## config.mk

```make
export PLATFORM = asap7
export DESIGN_NAME = mem_access_ctrl
export DESIGN_NICKNAME = d
export VERILOG_FILES = /design/src/rtl/mem_access_pkg.sv /design/src/rtl/mem_access_ctrl_load_extend.sv /design/src/rtl/mem_access_ctrl.sv
export SDC_FILE = /design/constraint.sdc
export NUM_CORES = 1
export LEC_CHECK = 0
export CORE_ASPECT_RATIO = 0.9
export CORE_UTILIZATION = 50
export CORNER = WC
export CTS_CLUSTER_SIZE = 40
export DETAILED_ROUTE_END_ITERATION = 8
export DONT_BUFFER_PORTS = 1
export PLACE_DENSITY = 0.68
export SLEW_MARGIN = 5
export SYNTH_ARGS = -nofsm -noshare
export SYNTH_HDL_FRONTEND = slang
export SYNTH_SLANG_ARGS = --single-unit
export TNS_END_PERCENT = 5
```

## constraint.sdc

```tcl
# times in ps, capacitances in fF
create_clock -name clk -period 2980 [get_ports clk]
set_input_delay 596 -clock clk [delete_from_list [all_inputs] [get_ports clk]]
set_output_delay 596 -clock clk [all_outputs]
set_load 2 [all_outputs]
```

## src/rtl/mem_access_pkg.sv

```systemverilog
// Shared types and op-decode helpers for the MEM-stage load/store sequencer.
package mem_access_pkg;

    typedef enum logic [2:0] {
        OP_LB  = 3'b000,
        OP_LH  = 3'b001,
        OP_LW  = 3'b010,
        OP_SB  = 3'b011,
        OP_LBU = 3'b100,
        OP_LHU = 3'b101,
        OP_SH  = 3'b110,
        OP_SW  = 3'b111
    } memop_e;

    typedef enum logic [1:0] {
        IDLE,
        ACCESS,
        SPLIT,
        RESP
    } state_e;

    function automatic logic [2:0] op_size(input logic [2:0] op);
        case (op)
            OP_LB, OP_LBU, OP_SB: op_size = 3'd1;
            OP_LH, OP_LHU, OP_SH: op_size = 3'd2;
            default:              op_size = 3'd4;
        endcase
    endfunction

    function automatic logic op_is_store(input logic [2:0] op);
        op_is_store = (op == OP_SB) || (op == OP_SH) || (op == OP_SW);
    endfunction

    function automatic logic op_is_legal(input logic [2:0] op);
        case (op)
            OP_LB, OP_LH, OP_LW, OP_SB,
            OP_LBU, OP_LHU, OP_SH, OP_SW: op_is_legal = 1'b1;
            default:                      op_is_legal = 1'b0;
        endcase
    endfunction

endpackage

```

## src/rtl/mem_access_ctrl_load_extend.sv

```systemverilog
// Sign/zero extension of raw little-endian load data according to MemOp.
module load_extend
    import mem_access_pkg::*;
(
    input  logic [31:0] i_raw,
    input  logic [2:0]  i_op,
    output logic [31:0] o_ext
);

    always_comb begin
        case (i_op)
            OP_LB:   o_ext = {{24{i_raw[7]}}, i_raw[7:0]};
            OP_LBU:  o_ext = {24'b0, i_raw[7:0]};
            OP_LH:   o_ext = {{16{i_raw[15]}}, i_raw[15:0]};
            OP_LHU:  o_ext = {16'b0, i_raw[15:0]};
            default: o_ext = i_raw;
        endcase
    end

endmodule

```

## src/rtl/mem_access_ctrl.sv

```systemverilog
// MEM-stage load/store sequencer: checks requests, splits misaligned
// accesses into byte accesses and returns results over valid/ready.
module mem_access_ctrl
    import mem_access_pkg::*;
#(
    parameter int ADDR_WIDTH       = 10,
    parameter bit SPLIT_MISALIGNED = 1'b1
) (
    input  logic        clk,
    input  logic        rst_n,
    input  logic        req_valid,
    output logic        req_ready,
    input  logic        req_we,
    input  logic [2:0]  req_op,
    input  logic [31:0] req_addr,
    input  logic [31:0] req_wdata,
    output logic        rsp_valid,
    input  logic        rsp_ready,
    output logic [31:0] rsp_rdata,
    output logic        rsp_fault,
    output logic        rsp_split,
    output logic        mem_read,
    output logic        mem_write,
    output logic [2:0]  mem_op,
    output logic [31:0] mem_addr,
    output logic [31:0] mem_wdata,
    input  logic [31:0] mem_rdata
);

    state_e      r_state;
    state_e      w_next;
    logic        r_we;
    logic [2:0]  r_op;
    logic [31:0] r_addr;
    logic [31:0] r_wdata;
    logic [1:0]  r_k;
    logic [31:0] r_asm;
    logic [31:0] r_rdata;
    logic        r_fault;
    logic        r_split;

    logic [2:0]  w_size;
    logic [2:0]  w_rsize;
    logic [32:0] w_end;
    logic        w_oob;
    logic        w_misal;
    logic        w_bad_op;
    logic        w_fault;
    logic        w_last;
    logic [31:0] w_asm_next;
    logic [31:0] w_ext_raw;
    logic [31:0] w_ext;

    assign w_size   = op_size(req_op);
    assign w_rsize  = op_size(r_op);
    // 33-bit end address so a request near 2^32 cannot wrap into range
    assign w_end    = {1'b0, req_addr} + {30'b0, w_size} - 33'd1;
    assign w_oob    = |(w_end >> ADDR_WIDTH);
    assign w_misal  = |(req_addr[1:0] & (w_size[1:0] - 2'd1));
    assign w_bad_op = !op_is_legal(req_op) || (req_we != op_is_store(req_op));
    assign w_fault  = w_bad_op || w_oob || (w_misal && !SPLIT_MISALIGNED);
    assign w_last   = ({1'b0, r_k} + 3'd1) == w_rsize;

    always_comb begin
        w_asm_next = r_asm;
        w_asm_next[{r_k, 3'b000} +: 8] = mem_rdata[7:0];
    end

    assign w_ext_raw = (r_state == SPLIT) ? w_asm_next : mem_rdata;

    load_extend u_ext (
        .i_raw (w_ext_raw),
        .i_op  (r_op),
        .o_ext (w_ext)
    );

    always_ff @(posedge clk or negedge rst_n) begin
        if (!rst_n) r_state <= IDLE;
        else        r_state <= w_next;
    end

    always_comb begin
        w_next = r_state;
        unique case (r_state)
            IDLE: begin
                if (req_valid) begin
                    if (w_fault)      w_next = RESP;
                    else if (w_misal) w_next = SPLIT;
                    else              w_next = ACCESS;
                end
            end
            ACCESS:  w_next = RESP;
            SPLIT:   if (w_last) w_next = RESP;
            RESP:    if (rsp_ready) w_next = IDLE;
            default: w_next = IDLE;
        endcase
    end

    always_comb begin
        req_ready = (r_state == IDLE);
        rsp_valid = (r_state == RESP);
        mem_read  = 1'b0;
        mem_write = 1'b0;
        mem_op    = 3'b000;
        mem_addr  = 32'b0;
        mem_wdata = 32'b0;
        unique case (r_state)
            ACCESS: begin
                mem_read  = !r_we;
                mem_write = r_we;
                mem_op    = r_op;
                mem_addr  = r_addr;
                mem_wdata = r_wdata;
            end
            SPLIT: begin
                mem_read  = !r_we;
                mem_write = r_we;
                mem_op    = r_we ? OP_SB : OP_LBU;
                mem_addr  = r_addr + {30'b0, r_k};
                mem_wdata = {24'b0, r_wdata[{r_k, 3'b000} +: 8]};
            end
            default: ;
        endcase
    end

    always_ff @(posedge clk or negedge rst_n) begin
        if (!rst_n) begin
            r_we    <= 1'b0;
            r_op    <= 3'b000;
            r_addr  <= 32'b0;
            r_wdata <= 32'b0;
            r_k     <= 2'b0;
            r_asm   <= 32'b0;
            r_rdata <= 32'b0;
            r_fault <= 1'b0;
            r_split <= 1'b0;
        end else begin
            unique case (r_state)
                IDLE: begin
                    if (req_valid) begin
                        r_we    <= req_we;
                        r_op    <= req_op;
                        r_addr  <= req_addr;
                        r_wdata <= req_wdata;
                        r_k     <= 2'b0;
                        r_asm   <= 32'b0;
                        r_rdata <= 32'b0;
                        r_fault <= w_fault;
                        r_split <= w_misal && !w_fault;
                    end
                end
                ACCESS: begin
                    if (!r_we) r_rdata <= w_ext;
                end
                SPLIT: begin
                    r_k   <= r_k + 2'd1;
                    r_asm <= w_asm_next;
                    if (w_last && !r_we) r_rdata <= w_ext;
                end
                default: ;
            endcase
        end
    end

    assign rsp_rdata = r_rdata;
    assign rsp_fault = r_fault;
    assign rsp_split = r_split;

endmodule

```

# [Yosys cells after proc, flatten, opt, wreduce, memory -nomap -nowiden]
# Index checks and enable logic that the tools add are counted.
[classes] add_sub_neg=7 n_eq_ne=21 n_shift=3 mux=24 bitwise=1 reduce_logical=25
[ops] operator="32-bit case mux with 2 select lines" count=3
[ops] operator="32-bit 2-to-1 mux" count=4
[ops] operator="32-bit case mux with 4 select lines" count=1
[ops] operator="32-bit case mux with 3 select lines" count=1
[ops] operator="32-bit by 3-bit adder with 33-bit output" count=1
[ops] operator="33-bit by 1-bit subtractor with 33-bit output, second input constant" count=1
[ops] operator="32-bit by 2-bit adder with 32-bit output" count=1
[ops] operator="32-bit bitwise mux" count=1
[ops] operator="8-bit by 7-bit variable shift with 32-bit output, first input constant" count=1
[ops] operator="32-bit by 6-bit indexed part select with 8-bit output" count=1
[ops] operator="8-bit by 7-bit indexed part select with 32-bit output" count=1
[ops] operator="23-bit OR reduction" count=1
[ops] operator="3-bit == test, second input constant" count=7
[ops] operator="3-bit case mux with 2 select lines" count=3
[ops] operator="2-bit 2-to-1 mux" count=6
[ops] operator="3-bit OR reduction" count=4
[ops] operator="2-bit case mux with 4 select lines" count=1
[ops] operator="5-bit negator with 7-bit output" count=1
[ops] operator="3-bit by 1-bit == test with 1-bit output, second input constant" count=2
[ops] operator="3-bit by 2-bit == test with 1-bit output, second input constant" count=2
[ops] operator="3-bit zero test" count=2
[ops] operator="2-bit inequality test, second input constant" count=3
[ops] operator="2-bit == test, second input constant" count=2
[ops] operator="1-bit logical OR" count=4
[ops] operator="other kinds (21)" count=27
[word_totals] ff_bits=138 in_bits=104 output_inout_bits=105 wordCells=91

# [Longest topological paths before layout]
# Gate-level depths: netlist of the first run.
[depth] depth_word=10 mapped_depth=14 depth_no_buf=12

# [Modules after synthesis]
# From an unflattened synthesis of the first run, not the netlist that was laid out.
[unflattened] cells_unflattened=1189 hier_area_um2=149.999
[by_module_without_submodules] module="mem_access_ctrl" instances=1 cells_each=1145 area_each_um2=145.465 seq_area_each_um2=52.313
[by_module_without_submodules] module="load_extend" instances=1 cells_each=44 area_each_um2=4.534 seq_area_each_um2=0.000

# [Worst setup path before layout of the first run]
# Ideal clock, no wire load.
[synth_timing] kind="register -> output" from="register r_k[0]" to="output mem_addr[31]" arrival_ps=810.5 t_required_ps=2384.0 slack_ps=1573.5 stages_incl_launch_ff=15 cell_sequence="DFFASRHQNx1 BUFx2 BUFx2 OR2x2 FAx1 INVx1 OR3x1 OR3x1 OR3x1 OR5x1 OR4x1 OR3x1 OR2x2 XOR2x2 AND2x4"
[synth_between] elab_chain_cells=2
[synth_lines] item="start, declared" line_no="mem_access_ctrl.sv:36" text="logic [1:0] r_k;"
[synth_lines] item="start signal, assigned" line_no="mem_access_ctrl.sv:156" text="r_k <= r_k + 2'd1;"
[synth_lines] item="32-bit by 2-bit adder with 32-bit output" line_no="mem_access_ctrl.sv:119" text="mem_addr = r_addr + {30'b0, r_k};"
[synth_lines] item="32-bit case mux with 2 select lines" line_no="mem_access_ctrl.sv:107" text="unique case (r_state)"
[synth_lines] item="end, declared" line_no="mem_access_ctrl.sv:25" text="output logic [31:0] mem_addr,"
# No other way between the ends.

# [Worst setup path after layout of the first run]
# Ends and elaborated chain as after synthesis.

==> impl_metrics.py, run 1 <==
metrics = {
    "outcome": {
        "outcome": "complete, no violations",
    },
    "logic_synthesis": {
        "synth_seq_cells": 138,
        "syn_area_per_cell_um2": 0.128,
        "synth_fa_ha_area_share_pct": 0.140,
        "netlist_area_um2": 146,
        "ys.flop_type": "DFFASRHQNx1",
        "synth_top_area_share_pct": 35.8,
        "ys_seq_area_share_pct": 35.8,
        "yosysUniqueCellTypes": 41,
        "synth_comb_area_leader": "compound AO/OA/AOI/OAI gates",
        "synth_warnings": 1,
        "synth-async-reset-ratio_pct": 100,
        "synth_simple_gate_area_share_pct": 23.8,
        "synth_area_leader_cell": "DFFASRHQNx1",
        "yosys.area_share.xor_xnor_pct": 6.27,
        "synth_compound_area_share_pct": 24.3,
        "synthCells": 1137,
        "netlist_top_cells_area": "DFFASRHQNx1 (36%), AO21x1 (9.4%), NOR2x1 (6.7%)",
    },
    "floorplan": {
        "core_area_um2": 286,
        "num_rows": 59,
        "die-area_um2": 364,
        "start_util_pct": 50.9,
        "die_h_um": 18.2,
        "io_pins": 209,
        "fp.dieW_um": 20.0,
    },
    "sta": {
        "setup_viol": 0,
        "fmax_ghz": 0.624,
        "final-hold-violation-count": 0,
        "finalCriticalPeriod_ps": 1602,
        "tightest_slew_ps": 250,
        "fin_crit_sh_pct": 53.7,
        "max_slew_margin_pct": 21.9,
        "skew_ps": 8.00,
        "maxSlewViolCount": 0,
        "setup_tns_ps": 0,
        "rsz0062_at_grt": "false",
    },
    "detailed_routing": {
        "wire_per_inst_um": 2.53,
        "dr.pass1.iters": 4,
        "drcViolationCount": 0,
        "wl_m3_mm": 1.50,
        "m4_length_um": 390,
        "drtIter0Drc": 271,
        "vias_per_cell": 8.01,
        "wl_m2_mm": 1.26,
        "ant_nets": 0,
        "highest_layer": "M5",
        "drt-total-wl_mm": 3.32,
        "vias": 10500,
    },
    "power": {
        "vdd_drop_max_mv": 0.648,
        "clockPowerShare_pct": 15.7,
        "swShare_pct": 42.5,
        "power.share.combinational_pct": 51.1,
        "internal-power_uw": 153,
        "leakagePower_uw": 1.37,
        "seq_power_share_pct": 33.2,
        "p_per_area_nw_per_um2": 1750,
        "p_sw_uw": 114,
    },
    "layout": {
        "nets": 1288,
        "area_growth_pct": 4.89,
        "seq_area_um2": 52.3,
        "drive_above_1_share_pct": 18.7,
        "finalNonFillerCells": 1314,
        "multi_input_comb_area_um2": 79.5,
        "n_fill_cell": 1643,
        "n_antenna_cell": 0,
    },
    "setup_path": {
        "required_ps": 2384,
        "cp.arrival_ps": 1006,
        "r2r-end": "rsp_rdata[21]",
        "ff2ff_path_depth": 11,
        "cp_max_fo": 19,
        "crit_type": "register to primary output",
        "rrSetupSlack_ps": 2043,
        "cp-start-kind": "register",
        "crit-reg2reg-launch": "r_state[1]",
        "crit_path_end_kind": "primary output",
    },
    "cts": {
        "cts_sinks": 138,
        "cts_max_level": 4,
        "clk_pin_slew_ps": 24,
        "worstSkewPairLatency_ps": 125,
        "post-cts-setup-buffers": 0,
        "cts_made_buffers": 17,
        "cts_resized": 0,
        "cts_tree": "done",
        "cts_buffer_depth": 2,
        "cts_hold_buf": 0,
        "root_buffer": "BUFx4",
    },
    "worst_hold_path": {
        "worst_hold_path.endpoint": "rsp_rdata[31]",
        "hold_path_class": "register to register",
        "whs_path_depth": 1,
        "hold_start": "rsp_rdata[31]",
    },
    "place": {
        "port_buffers": 0,
        "place_congestion": 0.538,
        "dp.cells": 1280,
        "place_hpwl_mm": 2.47,
    },
    "grt": {
        "grt_pass1_wl_mm": 5.02,
        "grtUsageTotal_pct": 10.8,
        "grt_max_degree": 139,
        "grt_pass1_vias": 9141,
        "gr-total-overflow": 0,
    },
    "run": {
        "maxCapViolations": 0,
    },
}
[registers in the layout, indices dropped and copies added (netlist names)]
signal and count:
r_state 2, rsp_rdata 32, rsp_fault 1, r_we 1
r_wdata 32, rsp_split 1, r_k 2, r_op 3
r_addr 32, r_asm 32
[critical path: stages (launching register included)]
cell and delay (ps):
DFFASRHQNx1 175, OR2x2 64, FAx1 45, INVx1 32, OR3x1 57, OR3x1 72
OR3x1 79, OR5x1 101, OR4x1 69, OR3x1 57, OR2x2 43, XOR2x2 51
AND2x4 29
[logic make-up after synthesis]
group | count (synthesis)
and+or+nand+nor | 375
AOI/OAI and AO/OA | 328
buffers and inverters | 237
DFF | 138
xor gates and xnor gates | 57
adders and majority gates | 1
other | 1
[worst max-delay path by stage]
stage                     startpoint           end  cells past startpoint
after floorplan               r_k[0]  mem_addr[31]                     14
final                         r_k[0]  mem_addr[31]                     12
after CTS                     r_k[0]  mem_addr[31]                     12
after global routing          r_k[0]  mem_addr[31]                     12
after detailed placement      r_k[0]  mem_addr[31]                     12
after global placement        r_k[0]  mem_addr[31]                     12
[metrics by stage]
step                      setup slack (ps)  hold slack [ps]  power (uW)  instance area [um^2]  utilization, %
final                                 1378             82.3         268                   153            53.4
after floorplan                       1574             79.9         219                   152               -
after CTS                             1384             83.5         269                   153            53.3
after global placement                1529             83.1         225                   147            51.4
after global routing                  1352             85.4         279                   153            53.4
after detailed placement              1519             83.7         227                   147            51.4
[power by group through the flow]
stage                     combinational, uW  sequential (uW)  clock [uW]
final                                   137             89.1        42.2
after global routing                    144             90.7        44.1
after CTS                               137             89.1        42.6
after detailed placement                137             89.8           0
after global placement                  136             89.5           0
after floorplan                         135             84.2           0
[placed cells by master (no fill, tap or decap), drive strengths merged, types with 3 or more instances in the layout]
cell       count
OR5           18
OAI22         21
NAND2         43
XOR2          20
XNOR2         37
INV          124
OR3           48
AND2          44
AND4          16
TIEHI        138
AOI21         26
AND3          45
CKINVDC        3
AO21         156
OA21          13
OA22           8
NOR2         111
OA211         36
DFFASRHQN    138
BUF           32
AO22          10
OR2           14
AND5          12
AO32          26
OR4           21
OAI21         19
AOI211         3
[synthesized netlist by cell type (2+ instances only)]
master,count
NOR2x1,111
AOI211x1,3
OR2x2,14
BUFx3,4
OR5x1,18
OAI22x1,21
AND3x1,45
NAND3x1,2
OA31x2,2
AND4x1,16
BUFx2,118
XOR2x2,20
OA211x2,36
INVx1,113
XNOR2x2,36
AND2x2,43
AO221x1,2
OA22x2,8
OR4x1,21
AO21x1,156
DFFASRHQNx1,138
AO31x2,2
AO32x1,26
AO22x1,10
OR3x1,48
OA21x2,13
AND5x1,11
AOI22x1,2
AOI21x1,26
OAI21x1,19
NAND2x1,43
[routing by layer]
metal	vias up	track usage [%]
M7	-	0
M6	0	0
M5	0	3.31
M4	136	3.98
M3	753	20.1
M2	5771	25.9
M1	3866	-
[final cells by class]
cell class / count / area share (%)
Multi-Input combinational cell: 761 / 51.9
Sequential cell: 138 / 34.2
Tie cell: 138 / 3.94
Inverter: 114 / 3.28
Clock buffer: 19 / 2.45
Tap cell: 118 / 2.25
Clock inverter: 13 / 1.24
Timing Repair Buffer: 13 / 0.743
Note: power is estimated with default switching activity, not from simulation.
==> run 2, diff against run 1 <==
clock period = 1676 ps   (was 2980 ps; I/O delays follow)
==> run 2 against run 1 <==
The flow now finishes with violations (max-slew violations). Routed wire length down 0.72%. Global-route usage about the same. Worst hold slack better by 0.075 ps. Critical path type unchanged. Largest cell class unchanged.
==> impl_metrics.py, run 2 (synthesized netlist as in run 1, its figures left out) <==
metrics = {
    "power": {
        "vdd_drop_max_mv": 1.25,
        "power.share.combinational_pct": 51.0,
        "clockPowerShare_pct": 15.6,
        "leakagePower_uw": 1.37,
        "swShare_pct": 42.7,
        "p_sw_uw": 202,
        "internal-power_uw": 271,
        "p_per_area_nw_per_um2": 3100,
        "seq_power_share_pct": 33.4,
    },
    "worst_hold_path": {
        "whs_path_depth": 1,
        "hold_path_class": "register to register",
        "worst_hold_path.endpoint": "rsp_rdata[31]",
        "hold_start": "rsp_rdata[31]",
    },
    "sta": {
        "setup_viol": 0,
        "finalCriticalPeriod_ps": 1334,
        "skew_ps": 7.46,
        "tightest_slew_ps": 454,
        "max_slew_margin_pct": -41.8,
        "fmax_ghz": 0.750,
        "maxSlewViolCount": 77,
        "hold_ws_ps": 82.4,
        "fin_crit_sh_pct": 79.6,
        "setup_tns_ps": 0,
        "final-hold-violation-count": 0,
        "rsz0062_at_grt": "false",
    },
    "layout": {
        "n_fill_cell": 1559,
        "n_antenna_cell": 0,
        "drive_above_1_share_pct": 18.7,
        "nets": 1288,
        "layout_commonest_cell": "AO21x1",
        "utilization_pct": 53.5,
        "final_cell_mix": "AO21x1 (156), DFFASRHQNx1 (138), TIEHIx1 (138)",
        "finalNonFillerCells": 1314,
        "area_growth_pct": 5.00,
        "fin_area_um2": 153,
    },
    "detailed_routing": {
        "drtIter0Drc": 264,
        "drt-total-wl_mm": 3.29,
        "ant_nets": 0,
        "drcViolationCount": 0,
        "vias": 10400,
        "vias_per_cell": 7.94,
        "wire_per_inst_um": 2.51,
        "dr.pass1.iters": 4,
    },
    "cts": {
        "cts_made_buffers": 17,
        "cts_tree": "done",
        "root_buffer": "BUFx4",
        "worstSkewPairLatency_ps": 124,
        "cts_resized": 0,
        "cts_hold_buf": 0,
        "cts_sinks": 138,
        "clk_pin_slew_ps": 24,
        "cts_max_level": 4,
        "post-cts-setup-buffers": 0,
        "cts_buffer_depth": 2,
    },
    "setup_path": {
        "crit_chain": "OR2x2 -> FAx1 -> INVx1 -> OR3x1 -> OR3x1 -> OR3x1 -> OR5x1 -> OR4x1 -> OR3x1 -> OR2x2 -> XOR2x2 -> AND2x4",
        "cp_max_fo": 19,
        "path_buf_inv": 1,
        "crit-reg2reg-launch": "r_state[1]",
        "critPathSlowestCell": "DFFASRHQNx1",
        "ff2ff_path_depth": 11,
        "cp-start-kind": "register",
        "path_common_cell": "OR3x1",
        "required_ps": 1341,
        "r2r-end": "rsp_rdata[21]",
        "crit_type": "register to primary output",
        "rrSetupSlack_ps": 749,
        "cp.arrival_ps": 999,
        "crit_path_end_kind": "primary output",
        "cpPeakStageDelay_ps": 176,
        "crit_family": "simple AND/OR/NAND/NOR gates",
    },
    "grt": {
        "grtUsagem2_pct": 25.6,
        "m4_usage_pct": 4.04,
        "grt_max_degree": 139,
        "grtUsageTotal_pct": 10.8,
        "grtUsagem3_pct": 20.2,
        "gr-total-overflow": 0,
        "busiest_layer": "M2",
        "grt_pass1_wl_mm": 5.00,
        "grt_pass1_vias": 9252,
    },
    "floorplan": {
        "die-area_um2": 364,
        "num_rows": 59,
        "die_h_um": 18.2,
        "fp.dieW_um": 20.0,
        "core_area_um2": 286,
        "start_util_pct": 50.9,
        "io_pins": 209,
    },
    "place": {
        "place_congestion": 0.540,
        "dp.cells": 1280,
        "dpl_cell_area_um2": 147,
        "place_hpwl_mm": 2.44,
        "port_buffers": 0,
    },
    "outcome": {
        "outcome": "finished with violations",
        "violations": "max-slew violations",
    },
    "run": {
        "maxCapViolations": 0,
    },
}
run 2: changes by cell type in the layout (fill, tap and decap cells not counted), sizes merged:
cell     delta
CKINVDC     +1
INV         -1
run 2: final cells by class:
cell class / instances / area [um^2] / area share [%]
clock buffer: 19 / 3.62 / 2.36
sequential: 138 / 52.3 / 34.1
tie: 138 / 6.04 / 3.94
clock inverter: 13 / 2.19 / 1.43
tap: 118 / 3.44 / 2.25
timing repair buffer: 13 / 1.14 / 0.742
multi-input combinational: 761 / 79.5 / 51.9
inverter: 114 / 5.02 / 3.27
run 2: metrics by stage:
step,power (uW),worst slack (ps)
after detailed placement,401,475
final,475,342
after CTS,475,340
after global placement,399,486
after floorplan,388,530
after global routing,493,307
run 2: power by group through the flow:
stage / clock, uW / combinational (uW) / sequential [uW]
5_1_grt: 77.1 / 255 / 161
3_3_place_gp: 0 / 240 / 159
2_1_floorplan: 0 / 238 / 150
4_1_cts: 74.4 / 242 / 158
3_5_place_dp: 0 / 242 / 160
6_report: 73.8 / 242 / 159
run 2: worst max-delay path by stage:
stage                 from      endpoint  slack, ps  cells past startpoint
floorplan           r_k[0]  mem_addr[31]        530                     14
global placement    r_k[0]  mem_addr[31]        486                     12
detailed placement  r_k[0]  mem_addr[31]        475                     12
CTS                 r_k[0]  mem_addr[31]        340                     12
global route        r_k[0]  mem_addr[31]        307                     12
finish              r_k[0]  mem_addr[31]        342                     12
run 2: metal layers:
metal	routed length (um)	part of all wire (%)	up-vias
M1	-	-	3865
M2	1260	38	5775
M3	1480	45	666
M4	384	12	131
M5	166	5.0	0
M6	0	0	0
M7	0	0	-
